### config.mk
export PLATFORM = asap7
export DESIGN_NAME = data_reg_file
export DESIGN_NICKNAME = d
export VERILOG_FILES = /design/src/rtl/data_reg_pkg.sv /design/src/rtl/data_reg_word.sv /design/src/rtl/data_reg_file.sv
export SDC_FILE = /design/constraint.sdc
export NUM_CORES = 1
export LEC_CHECK = 0
export ABC_CLOCK_PERIOD_IN_PS = 477
export BUFFER_PORTS_ARGS = -buffer_cell BUFx2_ASAP7_75t_R
export CAP_MARGIN = 10
export CORE_MARGIN = 1
export CORE_UTILIZATION = 55
export CORNER = WC
export CTS_CLUSTER_SIZE = 8
export DETAILED_ROUTE_END_ITERATION = 10
export HOLD_SLACK_MARGIN = 6.0
export PLACE_DENSITY = 0.71
export RECOVER_POWER = 100
export SLEW_MARGIN = 20
export SYNTH_ARGS = -nofsm -noshare
export SYNTH_HDL_FRONTEND = slang
export SYNTH_SLANG_ARGS = --single-unit
### constraint.sdc
# times in ps, capacitances in fF
create_clock -name clock -period 477 [get_ports clock]
set_input_delay 47.7 -clock clock [delete_from_list [all_inputs] [get_ports clock]]
set_output_delay 47.7 -clock clock [all_outputs]
set_load 1 [all_outputs]
### src/rtl/data_reg_pkg.sv
// Shared definitions for the general-purpose register file:
// default geometry, the data word type and the address-width helper.
package data_reg_pkg;

    localparam int DEFAULT_WIDTH = 32'sd16;
    localparam int DEFAULT_DEPTH = 32'sd16;

    typedef logic [DEFAULT_WIDTH-1:0] data_word_t;

    // Ceiling log2, used to size addresses from a register count.
    function automatic int clog2(input int value);
        int result;
        result = 32'sd0;
        for (int v = value - 32'sd1; v > 32'sd0; v = v >>> 32'sd1) begin
            result = result + 32'sd1;
        end
        return result;
    endfunction

endpackage

### src/rtl/data_reg_word.sv
// One register of the file: synchronous active-high reset and a load enable.
// Reset wins over load so a write coinciding with reset is dropped.
module data_reg_word
    import data_reg_pkg::*;
#(
    parameter int WIDTH = DEFAULT_WIDTH
) (
    input  logic             clock,
    input  logic             reset,
    input  logic             load,
    input  logic [WIDTH-1:0] d,
    output logic [WIDTH-1:0] q
);

    logic [WIDTH-1:0] q_r;

    // Storage flop: clear on reset, capture d when loaded, otherwise hold.
    always_ff @(posedge clock) begin
        if (reset) begin
            q_r <= '0;
        end else if (load) begin
            q_r <= d;
        end else begin
            q_r <= q_r;
        end
    end

    assign q = q_r;

endmodule

### src/rtl/data_reg_file.sv
// General-purpose register file: one synchronous write port, two registered
// read ports, optional hardwired-zero register 0.
// Optional feature: define DATA_REG_FILE_BYPASS_EN to forward a same-edge
// write to a read port addressing the same register; otherwise reads on that
// edge return the old contents (read-before-write).
module data_reg_file
    import data_reg_pkg::*;
#(
    parameter int   WIDTH    = DEFAULT_WIDTH,
    parameter int   DEPTH    = DEFAULT_DEPTH,
    parameter bit   ZERO_REG = 1'b1,
    localparam int  ADDR_W   = clog2(DEPTH)
) (
    input  logic              clock,
    input  logic              reset,
    input  logic              wr_en,
    input  logic [ADDR_W-1:0] wr_addr,
    input  logic [WIDTH-1:0]  wr_data,
    input  logic [ADDR_W-1:0] rd_addr_a,
    input  logic [ADDR_W-1:0] rd_addr_b,
    output logic [WIDTH-1:0]  rd_data_a,
    output logic [WIDTH-1:0]  rd_data_b
);

    // One past the highest legal address, one bit wider so DEPTH itself fits.
    localparam logic [ADDR_W:0] DEPTH_LIM = (ADDR_W + 1)'(DEPTH);

    logic [DEPTH-1:0][WIDTH-1:0] word_q_s;
    logic [DEPTH-1:0]            load_s;
    logic                        wr_in_range_s;
    logic                        wr_masked_s;
    logic                        wr_ok_s;
    logic [WIDTH-1:0]            rd_mux_a_s;
    logic [WIDTH-1:0]            rd_mux_b_s;
    logic                        byp_a_s;
    logic                        byp_b_s;
    logic [WIDTH-1:0]            rd_a_r;
    logic [WIDTH-1:0]            rd_b_r;

    // AND-OR read mux: an address matching no instantiated word yields zero,
    // which covers out-of-range addresses on non power-of-two depths.
    function automatic logic [WIDTH-1:0] read_mux(
        input logic [ADDR_W-1:0]             addr,
        input logic [DEPTH-1:0][WIDTH-1:0]   words
    );
        logic [WIDTH-1:0] result;
        result = '0;
        for (int i = 0; i < DEPTH; i++) begin
            result = result | (words[i] & {WIDTH{addr == ADDR_W'(i)}});
        end
        return result;
    endfunction

    // A write takes effect only for in-range addresses and never for the
    // hardwired-zero register.
    assign wr_in_range_s = ({1'b0, wr_addr} < DEPTH_LIM);
    assign wr_masked_s   = ZERO_REG && (wr_addr == '0);
    assign wr_ok_s       = wr_en && wr_in_range_s && !wr_masked_s;

    for (genvar i = 0; i < DEPTH; i++) begin : g_word
        if (ZERO_REG && (i == 32'sd0)) begin : g_zero
            assign load_s[i]   = 1'b0;
            assign word_q_s[i] = '0;
        end else begin : g_reg
            assign load_s[i] = wr_ok_s && (wr_addr == ADDR_W'(i));
            data_reg_word #(
                .WIDTH (WIDTH)
            ) u_word (
                .clock (clock),
                .reset (reset),
                .load  (load_s[i]),
                .d     (wr_data),
                .q     (word_q_s[i])
            );
        end
    end

    // Select stored words for both read ports.
    always_comb begin
        rd_mux_a_s = read_mux(rd_addr_a, word_q_s);
        rd_mux_b_s = read_mux(rd_addr_b, word_q_s);
    end

`ifdef DATA_REG_FILE_BYPASS_EN
    // Each port independently forwards an accepted same-edge write.
    assign byp_a_s = wr_ok_s && (wr_addr == rd_addr_a);
    assign byp_b_s = wr_ok_s && (wr_addr == rd_addr_b);
`else
    assign byp_a_s = 1'b0;
    assign byp_b_s = 1'b0;
`endif

    // Read output registers: cleared by reset, otherwise updated every edge.
    always_ff @(posedge clock) begin
        if (reset) begin
            rd_a_r <= '0;
            rd_b_r <= '0;
        end else begin
            rd_a_r <= byp_a_s ? wr_data : rd_mux_a_s;
            rd_b_r <= byp_b_s ? wr_data : rd_mux_b_s;
        end
    end

    assign rd_data_a = rd_a_r;
    assign rd_data_b = rd_b_r;

endmodule

**Word level (Yosys, flattened, before mapping)**

Cells that the tools add are included.

- Bits in latches: 0
- Logic and storage cells: 138
- Bits in read-only memories: 0
- Memory bits (writable): 0
- Input port bits: 31
- Memories: 0
- Output and inout port bits: 32
- Flip-flop bits (word level): 272

- Magnitude comparators: 0
- Div/mod/pow operators: 0
- $mul: 0
- Shift-type cells: 0
- Bitwise operators: 58
- Reduce and logical (&&, ||, !) cells: 18
- Multiplexer cells: 0
- Add/subtract/negate cells: 0
- Equality and inequality tests: 45

Operators by type and width:

| kind | count |
|---|---|
| $and A16 B16 Y16 | 30 |
| $or A16 B16 Y16 | 28 |
| $eq A4 B4 Y1 const B | 24 |
| $eq A4 B3 Y1 const B | 12 |
| $eq A4 B2 Y1 const B | 6 |
| $logic_and A1 B1 Y1 | 16 |
| $eq A4 B1 Y1 const B | 3 |
| $logic_not A4 Y1 | 1 |
| $logic_not A1 Y1 | 1 |

**Longest topological paths before layout**

Gate-level depths: netlist (run 1).

- Depth after elaboration: 16
- Mapped depth: 8
- Mapped depth without buffers: 5

**Cells and area by module**

From an unflattened synthesis (run 1), not the netlist that was laid out.

- Cells, all modules: 1973
- Area total of the unflattened synthesis: 241.416 µm²

Modules (own cells, without submodules):

| module | cells an instance | instances | sequential area each (µm²) | area each (µm²) |
|---|---|---|---|---|
| data_reg_word | 85 | 15 | 4.666 | 10.789 |
| data_reg_file | 698 | 1 | 9.331 | 79.578 |

**Worst setup path before layout (run 1)**

OpenSTA, ideal clock, no wires.

- Path type: in2reg
- Start point: input rd_addr_a[3]
- End point: register rd_a_r[12] (netlist: rd_data_a[12])
- Stages on the path: 7
- Data required time: 448.2 ps
- Setup time: 28.8 ps
- Setup slack: 121.1 ps
- Data arrival time: 327.1 ps
- Path buffers: 3
- Path through: BUFx3 -> OR4x1 -> BUFx3 -> BUFx3 -> OAI22x1 -> AO221x1 -> OA31x2

- Cells in the longest elaborated chain, start to end: 16
- Elaborated cells on any way between the ends: 44
- Those cells by class: eq/ne: 15; bitwise: 29

RTL lines:

| element | RTL line | source |
|---|---|---|
| from (decl) | data_reg_file.sv:19 | `input logic [ADDR_W-1:0] rd_addr_a,` |
| $eq A4 B1 Y1 or $eq A4 B2 Y1 (tied branches) | data_reg_file.sv:49 | `result = result \| (words[i] & {WIDTH{addr == ADDR_W'(i)}});` |
| $and A16 B16 Y16 | data_reg_file.sv:49 |  |
| $or A16 B16 Y16 (13 in series) | data_reg_file.sv:49 |  |
| $or A16 B16 Y16 (*) | data_reg_file.sv:49 |  |
| to (signal assigned) | data_reg_file.sv:99 | `rd_a_r <= byp_a_s ? wr_data : rd_mux_a_s;` |
| to (decl) | data_reg_file.sv:37 | `logic [WIDTH-1:0] rd_a_r;` |

Every way passes the cells marked *; elsewhere a longest branch is shown, timed or not.
A chain may end at the register's enable or synchronous reset.

**Final worst setup path (run 1)**

- Start point: input reset
- End point: register rd_a_r[9] (netlist: rd_data_a[9])

RTL lines:

| element | RTL line | source |
|---|---|---|
| from (decl) | data_reg_file.sv:15 | `input logic reset,` |

No word-level cell between the ends.

==> key figures, run 1 <==
Timing
  – Period utilization: 88.2%
  – RSZ-0062 raised after global routing: no
  – Final setup viols: 0
  – Setup TNS: 0 ps
  – Final Critical Period: about 420 ps
  – Clock skew: just over 10 ps
  – Max-slew violation count: 43
  – Tightest Pin Transition: ~380 ps
  – Slew margin rel.: -19.6%
  – Final hold violations: 0
  – Fmax: between 2000 and 2500 MHz

Drt
  – First-pass DRT Iterations: 5
  – # DRC: 0
  – Detailed-route vias per instance: approximately 9.6
  – Drt wl/cell: 3.46 um
  – Post-Route WL: around 6000 um
  – DR vias: around 17000
  – 1st-iter DRT viols: just under 600
  – Routed Antenna Nets: 0

Synthesis
  – Area contributors post-synth: DFFHQNx1 36%, OA211x2 14%, BUFx2 12%, NAND2x1 8.7%, OAI22x1 7.1%
  – Synth warn: 1
  – Main flop type after synthesis: DFFHQNx1
  – Async set or reset register ratio after synthesis: 0%
  – Sequential cell area fraction in the yosys report: 35.5%
  – Unique masters post-synth: 35
  – Mapped Area: approximately 220 um^2
  – Cell accounting for the most synthesized area: DFFHQNx1
  – Synth Net Count: about 1800
  – Post-synth top area share: between 30% and 40%
  – Syn Area/Cell: 0.127 um^2
  – Post-synthesis register bit count: about 270
  – Cells after Synth: 1764

Global route
  – Tot GR Track Use: 14.4%
  – Largest net degree at the start of global routing: a little over 70
  – Global-route wire length before repair: 8510 um
  – Vias in the first global route: 13894
  – Total gr overflow: 0

Setup path
  – Critical Path Source: reset
  – CP most frequent cell: BUFx2
  – Startpoint Class: primary input
  – WP data arrival: 537 ps
  – Critical path, cell by cell: BUFx2 -> BUFx2 -> BUFx2 -> INVx1 -> BUFx2 -> OA31x2
  – Top fanout value on the critical path: 42
  – CP required: ~590 ps
  – Endpoint class of the critical path: flip-flop
  – Critical Setup Path Class: in2reg
  – Slowest cell on the critical path: INVx1
  – Largest stage delay, worst path: about 170 ps
  – Worst r2r src: g_word[15].g_reg.u_word.q[14]

CTS
  – Max Root-Sink Buffers: 3
  – Reg clk slew, reported paths: about 20 ps
  – CTS H-Tree Depth: 2
  – Inserted Clock Buffers: 40
  – Clock sink count: between 200 and 300
  – Post-CTS Setup Inserts: 0
  – Worst-Skew Late Latency: 147 ps
  – Clock tree root buffer cell: BUFx4
  – TritonCTS clock tree: built

Floorplan
  – Core area: roughly 400 um^2
  – Die width: around 22 um
  – Die ar.: slightly below 500 um^2
  – Row count: 74
  – Die span in y: approximately 22 um
  – Initial Utilization: a little under three fifths
  – Number of top-level pins: 63

Finish
  – Multi-input gate area: about 110 um^2
  – Layout net count: about 1600
  – Most frequent cells in the layout: 272 x OA211x2, 272 x DFFHQNx1, 223 x NAND2x1
  – Antenna cells: 0
  – Layout cell share with drive strength beyond 1: about 40%
  – Synth-to-Final Area Change: -1.94%
  – Layout fillers: roughly 2000
  – Seq. cell area: just under 80 um^2
  – Finished Layout Cells: 1732

Pwr
  – Maximum vdd drop: between 0.002 and 0.0025 V
  – Cell leakage power: 2.88 uW
  – Power Dens Cells: a little over 5000 nW/um^2

Flow run
  – Max-Cap Viols: 0

Placement
  – DP Wirelength: 4250 um
  – DP Cell Count: about 1700
  – Port Buffer Count: 62
  – GP Congestion: ~0.67

Min path
  – HP Class: in2reg
  – Hold Crit Start: wr_data[5]

Status
  – Failing checks: slew limit
  – Outcome: complete, but fails checks
-- cell families after synthesis --
group                  Yosys count  synth area share [%]
flip-flops                     272                  35.5
AND/OR/NAND/NOR                344                  13.8
buffers and inverters          526                  15.9
AO/OA/AOI/OAI                  622                  34.8
-- stage by stage --
stage | util (%) | worst slack [ps] | area (um^2) | power [uW] | hold WS, ps
floorplan | - | 121 | 223 | 687 | 88.7
global placement | 52.0 | 43.6 | 209 | 700 | 107
detailed placement | 52.0 | 43.5 | 209 | 701 | 106
CTS | 54.3 | 127 | 218 | 1110 | 6.75
global route | 54.5 | 60.8 | 219 | 1140 | 6.01
finish | 54.5 | 56.1 | 219 | 1120 | 19.2
-- synthesized netlist by cell type, drive strengths merged (3+ instances only) --
cell and n:
DFFHQN 272, NOR2 25, BUF 394, AO222 19, OR2 4, NAND2 226
OR5 4, OR4 23, AO21 101, AND4 5, AO221 27, OA21 14
AND2 44, AOI21 9, OAI21 7, OA31 11, OAI22 109, INV 132
OA222 22, OR3 6, OA211 272, OA22 14, AO32 10, AND3 7
AO33 3
-- routing by layer --
metal  wire [um]  GRT usage [%]  vias up
M1             -              -     5719
M2          2020           33.1     8978
M3          2890           29.2     1615
M4           816           3.43      234
M5           252           4.29       10
M6             1              0        6
M7            15          0.312        -
-- worst max-delay path, delay by kind of cell --
family	cells	cell delay, ps
AOI/OAI and AO/OA	1	81
buffers and inverters	5	400
-- power by group --
group	internal (uW)	switching (uW)	leakage, uW	total (uW)
logic	48.7	75.1	2.04	126
clock network	240	186	0.144	425
registers	552	12.7	0.694	565
total	840	274	2.88	1120
-- layout make-up --
class,count,area share (%)
Clock inverter,1,0.0333
Clock buffer,46,3.48
Inverter,132,2.69
Tap cell,148,1.97
Sequential cell,272,36.2
Timing Repair Buffer,167,6.03
Multi-Input combinational cell,966,49.5
-- sequential cells by signal (all words and copies together), names as in the netlist --
register / cells
rd_data_a: 16
g_word.g_reg.u_word.q: 240
rd_data_b: 16
-- final timing paths --
path / to / slack [ps] / depth (start not counted)
worst min register to register: rd_data_b[7] / 108 / 2
worst max register to register: rd_data_a[14] / 142 / 6
worst max-delay path: rd_data_a[9] / 56 / 6
worst min-delay path: g_word[14].g_reg.u_word.q[5] / 19 / 3
-- timing repair --
action,in CTS,in global routing
resized for setup,0,0
hold buffers,22,9
hold endpoints to repair,248,51
No activity file was read; power rests on OpenSTA's default activity.
==> run 2, diff against run 1 <==
CORE_UTILIZATION = 25   (was 55)
PLACE_DENSITY = 0.38   (was 0.71)
==> run 2 against run 1 <==
  * The flow now finishes without violations
  * Global-route usage shrank 5.4 points
  * Cell count grew 6.8%
  * First-iteration DRC count shrank 27%
  * Maximum frequency grew 11%
  * Cell area grew 3.5%
  * Register-to-register slack is essentially flat
  * Count of clock-buffer cells in the layout shrank 7
  * Largest power group is now the clock network
==> key figures, run 2 (same netlist as run 1, synthesis figures left out) <==
Drt
  – DR vias: 16617 (+0.33%)
  – Post-Route WL: 7780 um (+30%)
  – Routed Antenna Nets: 0 (unchanged)
  – # DRC: 0 (unchanged)
  – Drt wl/cell: 4.21 um (+22%)
  – 1st-iter DRT viols: 425 (-27%)
  – Detailed-route vias per instance: 8.99 (-6.0%)
  – First-pass DRT Iterations: 4 (-1)

Timing
  – RSZ-0062 raised after global routing: no
  – Period utilization: 79.5% (-8.8 points)
  – Slew margin rel.: 6.62% (+26 points)
  – Tightest Pin Transition: 299 ps (-83.8 ps)
  – Final setup viols: 0 (unchanged)
  – Max-slew violation count: 0 (-100%)
  – Fmax: 2640 MHz (+11%)
  – Final Critical Period: 379 ps (-41.9 ps)
  – Clock skew: 11.3 ps (+0.984 ps)
  – Setup TNS: 0 ps (unchanged)
  – Final hold violations: 0 (unchanged)

Finish
  – Layout fillers: 3834 (+91%)
  – Multi-input gate area: 108 um^2 (about the same)
  – Synth-to-Final Area Change: 1.45%
  – Most frequent cells in the layout: 272 x OA211x2, 272 x DFFHQNx1, 223 x NAND2x1
  – Antenna cells: 0 (unchanged)
  – Largest register FFs: 240 (unchanged)
  – Layout net count: 1605 (-0.31%)
  – Layout cell share with drive strength beyond 1: 39.2% (-0.42 points)
  – Seq. cell area: 79.3 um^2 (unchanged)

Setup path
  – Slowest cell on the critical path: BUFx2
  – CP required: 591 ps (-2 ps)
  – Largest stage delay, worst path: 100 ps (-68 ps)
  – WP data arrival: 493 ps (-44 ps)
  – Endpoint class of the critical path: flip-flop
  – Critical path, cell by cell: BUFx2 -> INVx1 -> BUFx2 -> NAND2x1 -> BUFx2 -> OAI22x1 -> AO222x2 -> OA21x2
  – Startpoint Class: primary input
  – Top fanout value on the critical path: 14 (-67%)
  – Critical Setup Path Class: in2reg
  – CP most frequent cell: BUFx2

Floorplan
  – Row count: 110 (+49%)
  – Die ar.: 1020 um^2 (+110%)
  – Die span in y: 31.9 um (+44%)
  – Core area: 885 um^2 (+120%)
  – Initial Utilization: 25.2% (-30 points)
  – Number of top-level pins: 63 (unchanged)
  – Die width: 31.9 um (+44%)

CTS
  – Inserted Clock Buffers: 39 (-2.5%)
  – CTS H-Tree Depth: 2 (unchanged)
  – Post-CTS Setup Inserts: 0 (unchanged)
  – TritonCTS clock tree: built
  – Worst-Skew Late Latency: 130 ps (-17 ps)
  – Clock tree root buffer cell: BUFx8
  – Reg clk slew, reported paths: 15 ps (-5 ps)
  – Clock sink count: 272 (unchanged)
  – Max Root-Sink Buffers: 3 (unchanged)

Placement
  – Port Buffer Count: 62 (unchanged)
  – DP Wirelength: 5370 um (+26%)
  – GP Congestion: 0.584 (-12%)

Global route
  – Tot GR Track Use: 9.00% (-5.4 points)
  – Largest net degree at the start of global routing: 47 (-35%)
  – Vias in the first global route: 14008 (+0.82%)
  – Global-route wire length before repair: 10500 um (+23%)
  – Total gr overflow: 0 (unchanged)

Pwr
  – Overall Power: 1340 uW (+20%)
  – Power Dens Cells: 5920 nW/um^2 (+16%)
  – Maximum vdd drop: 0.00157 V (-30%)
  – Cell leakage power: 2.99 uW (+3.9%)

Min path
  – HP Class: in2reg

Status
  – Outcome: finished clean

Flow run
  – Max-Cap Viols: 0 (unchanged)
==> run 2: changes by cell type in the layout (fill, tap and decap cells not counted), sizes merged <==
| cell | delta |
|---|---|
| BUF | -11 |
==> run 2: stage by stage <==
stage               utilization (%)  setup slack (ps)  cell area, um^2  cells  hold WS, ps
finish                         25.6              98.0              226   1849         15.1
global route                   25.6              92.8              226   1849         7.51
CTS                            25.7               137              227   1849         6.58
detailed placement             24.2              45.3              215   1800          112
global placement               24.2              44.3              215   1800          110
floorplan                         -               121              223   1764         88.7
==> run 2: worst paths after layout <==
| check | startpoint | cells after the start | slack [ps] | end |
|---|---|---|---|---|
| setup reg to reg | g_word[15].g_reg.u_word.q[7] | 5 | 143 | rd_data_b[7] |
| hold reg to reg | g_word[7].g_reg.u_word.q[0] | 2 | 104 | rd_data_b[0] |
| setup / recovery | rd_addr_b[3] | 8 | 98 | rd_data_b[1] |
| hold / removal | wr_data[7] | 2 | 15 | g_word[2].g_reg.u_word.q[7] |
==> run 2: power by group <==
part	switching, uW	leakage [uW]	internal [uW]
Clock	232	0.260	408
Sequential	12.3	0.694	556
Combinational	81.4	2.04	48.7
==> run 2: what timing repair did <==
item                       CTS  global route
gates resized for setup      0             0
hold buffers                 9             0
hold endpoints to repair    95             0
setup endpoints to repair    0             0
==> run 2: cell type report <==
type / count / share of cell area [%]
well taps: 276 / 3.56
repair buffers: 163 / 5.67
inverters: 132 / 2.61
flip-flops and latches: 272 / 35.0
clock buffers: 39 / 5.20
multi-input cells: 966 / 47.9
clock inverters: 1 / 0.0644
==> run 2: critical path, delay by kind of cell <==
kind	cells	cell delay, ps
AOI/OAI and AO/OA	3	160
buffers and inverters	4	222
and+or+nand+nor	1	47
==> run 2: routing by layer <==
metal | global-route usage [%] | up-vias | routed length [um]
M4 | 2.17 | 132 | 541
M5 | 1.68 | 0 | 183
M7 | 0 | - | 0
M1 | - | 5703 | -
M2 | 21.7 | 9854 | 3310
M3 | 18.1 | 928 | 3740
M6 | 0 | 0 | 0
==> run 3, diff against run 2 <==
ABC_CLOCK_PERIOD_IN_PS = 380   (was 477)
clock period = 380 ps   (was 477 ps; I/O delays follow)
==> run 3 against run 2 <==
  * Clock power is 32% higher
  * First-iteration DRC count is 4.2% higher
  * Largest power group unchanged
  * Worst hold slack worse by 1.6 ps
  * Count of clock-buffer cells in the layout is 2 higher
  * Utilization is 0.88 points higher
  * Worst setup slack worse by 53 ps
  * Cell count is 3.2% higher
  * Routed wire length is 0.39% higher
==> key figures, run 3 (same netlist as run 1, synthesis figures left out) <==
Status
  – Outcome: finished clean

Floorplan
  – Die span in y: 31.9 um (unchanged)
  – Die width: 31.9 um (unchanged)
  – Initial Utilization: 25.2% (unchanged)
  – Row count: 110 (unchanged)
  – Die ar.: 1020 um^2 (unchanged)
  – Core area: 885 um^2 (unchanged)
  – Number of top-level pins: 63 (unchanged)

Drt
  – DR vias: 16567 (-0.30%)
  – Detailed-route vias per instance: 8.68 (-3.4%)
  – Routed Antenna Nets: 0 (unchanged)
  – # DRC: 0 (unchanged)
  – Post-Route WL: 7810 um (+0.39%)
  – Drt wl/cell: 4.09 um (-2.8%)
  – 1st-iter DRT viols: 443 (+4.2%)
  – First-pass DRT Iterations: 4 (unchanged)

Pwr
  – Power Dens Cells: 7420 nW/um^2 (+25%)
  – Cell leakage power: 3.17 uW (+6.0%)
  – Overall Power: 1740 uW (+30%)
  – Maximum vdd drop: 0.00278 V (+77%)

Timing
  – Fmax: about 3000 MHz
  – Tightest Pin Transition: 278 ps (-20.4 ps)
  – RSZ-0062 raised after global routing: no
  – Final setup viols: 0 (unchanged)
  – Slew margin rel.: 13.0% (+6.4 points)
  – Max-slew violation count: 0 (unchanged)
  – Clock skew: 14.4 ps (+3.07 ps)
  – Final Critical Period: 335 ps
  – Final hold violations: 0 (unchanged)
  – Period utilization: 88.2%

Global route
  – Total gr overflow: 0 (unchanged)
  – Global-route wire length before repair: 10500 um (+0.36%)
  – GR Util M4: 2.14% (-0.030 points)
  – Routing usage on M3: 18.2% (+0.044 points)
  – Tot GR Track Use: 9.03% (+0.024 points)
  – Largest net degree at the start of global routing: 45 (-4.3%)
  – Vias in the first global route: 14140 (+0.94%)
  – GR Util M2: 21.9% (+0.22 points)
  – GR peak layer: M2

Setup path
  – WP data arrival: 434 ps (-59 ps)
  – Startpoint Class: flip-flop
  – Endpoint class of the critical path: flip-flop
  – Slowest cell on the critical path: DFFHQNx1
  – CP required: 479 ps (-112 ps)
  – Top fanout value on the critical path: 3 (-11)
  – Critical Setup Path Class: reg2reg
  – Buf+Inv Stages, Crit Path: 0 (-4)
  – Critical path, cell by cell: AND2x2 -> AO21x1 -> OA222x2 -> OA211x2 -> AOI21x1
  – Largest stage delay, worst path: 93 ps (-7 ps)
  – CP delay by family, top: compound AO/OA/AOI/OAI gates

Finish
  – Antenna cells: 0 (unchanged)
  – Final core utilization: 26.5% (+0.88 points)
  – Layout cell share with drive strength beyond 1: 41.5% (+2.3 points)
  – Synth-to-Final Area Change: 4.96%
  – Layout net count: 1663 (+3.6%)
  – Largest register FFs: 240 (unchanged)
  – Most frequent cells in the layout: 272 x OA211x2, 272 x DFFHQNx1, 223 x NAND2x1

Placement
  – Port Buffer Count: 62 (unchanged)
  – DP Wirelength: 5640 um (+5.1%)
  – GP Congestion: 0.588 (+0.72%)

CTS
  – Clock sink count: 272 (unchanged)
  – CTS H-Tree Depth: 2 (unchanged)
  – TritonCTS clock tree: built
  – Worst-Skew Late Latency: 135 ps (+5 ps)
  – Clock tree root buffer cell: BUFx8
  – Max Root-Sink Buffers: 3 (unchanged)
  – Reg clk slew, reported paths: 15 ps (about the same)
  – Post-CTS Resized: 0 (unchanged)
  – Hold buffer count at cts: 14 (+5)
  – Post-CTS Setup Inserts: 0 (unchanged)
  – Inserted Clock Buffers: 39 (unchanged)

Min path
  – HP Class: in2reg

Flow run
  – Max-Cap Viols: 0 (unchanged)
## run 3: worst paths after layout
| kind | from | endpoint | slack (ps) | depth (start not counted) |
|---|---|---|---|---|
| min reg2reg | g_word[7].g_reg.u_word.q[10] | rd_data_b[10] | 106 | 2 |
| max | g_word[15].g_reg.u_word.q[7] | rd_data_b[7] | 45 | 5 |
| max reg2reg | g_word[15].g_reg.u_word.q[7] | rd_data_b[7] | 45 | 5 |
| min | wr_data[3] | g_word[3].g_reg.u_word.q[3] | 14 | 2 |
## run 3: metal layers
| metal | routed length (um) | vias to the layer above |
|---|---|---|
| M1 | - | 5821 |
| M2 | 3340 | 9653 |
| M3 | 3740 | 962 |
| M4 | 555 | 131 |
| M5 | 173 | 0 |
| M6 | 0 | 0 |
| M7 | 0 | - |
## run 3: cell type report
class | instances | area [um^2]
Fill cell | 3883 | 651
Multi-Input combinational cell | 966 | 108
Sequential cell | 272 | 79.3
Timing Repair Buffer | 221 | 19.7
Clock buffer | 41 | 12.4
Tap cell | 276 | 8.05
Inverter | 132 | 5.90
Clock inverter | 1 | 0.437
## run 3: where the power goes
group	internal [uW]	leakage, uW	switching (uW)
clock	544	0.277	303
sequential	698	0.694	15.5
combinational	69.9	2.20	104
total	1310	3.17	423
## run 3: metrics by stage
| stage | hold slack (ps) | cell area, um^2 | instances | TNS (ps) | setup WS [ps] |
|---|---|---|---|---|---|
| finish | 13.5 | 234 | 1909 | 0 | 45.0 |
| global route | 7.06 | 234 | 1909 | 0 | 35.5 |
| CTS | 7.87 | 235 | 1909 | 0 | 45.5 |
| detailed placement | 112 | 221 | 1853 | -175 | -18.6 |
| global placement | 111 | 221 | 1853 | -202 | -20.3 |
| floorplan | 79.0 | 223 | 1764 | 0 | 33.8 |
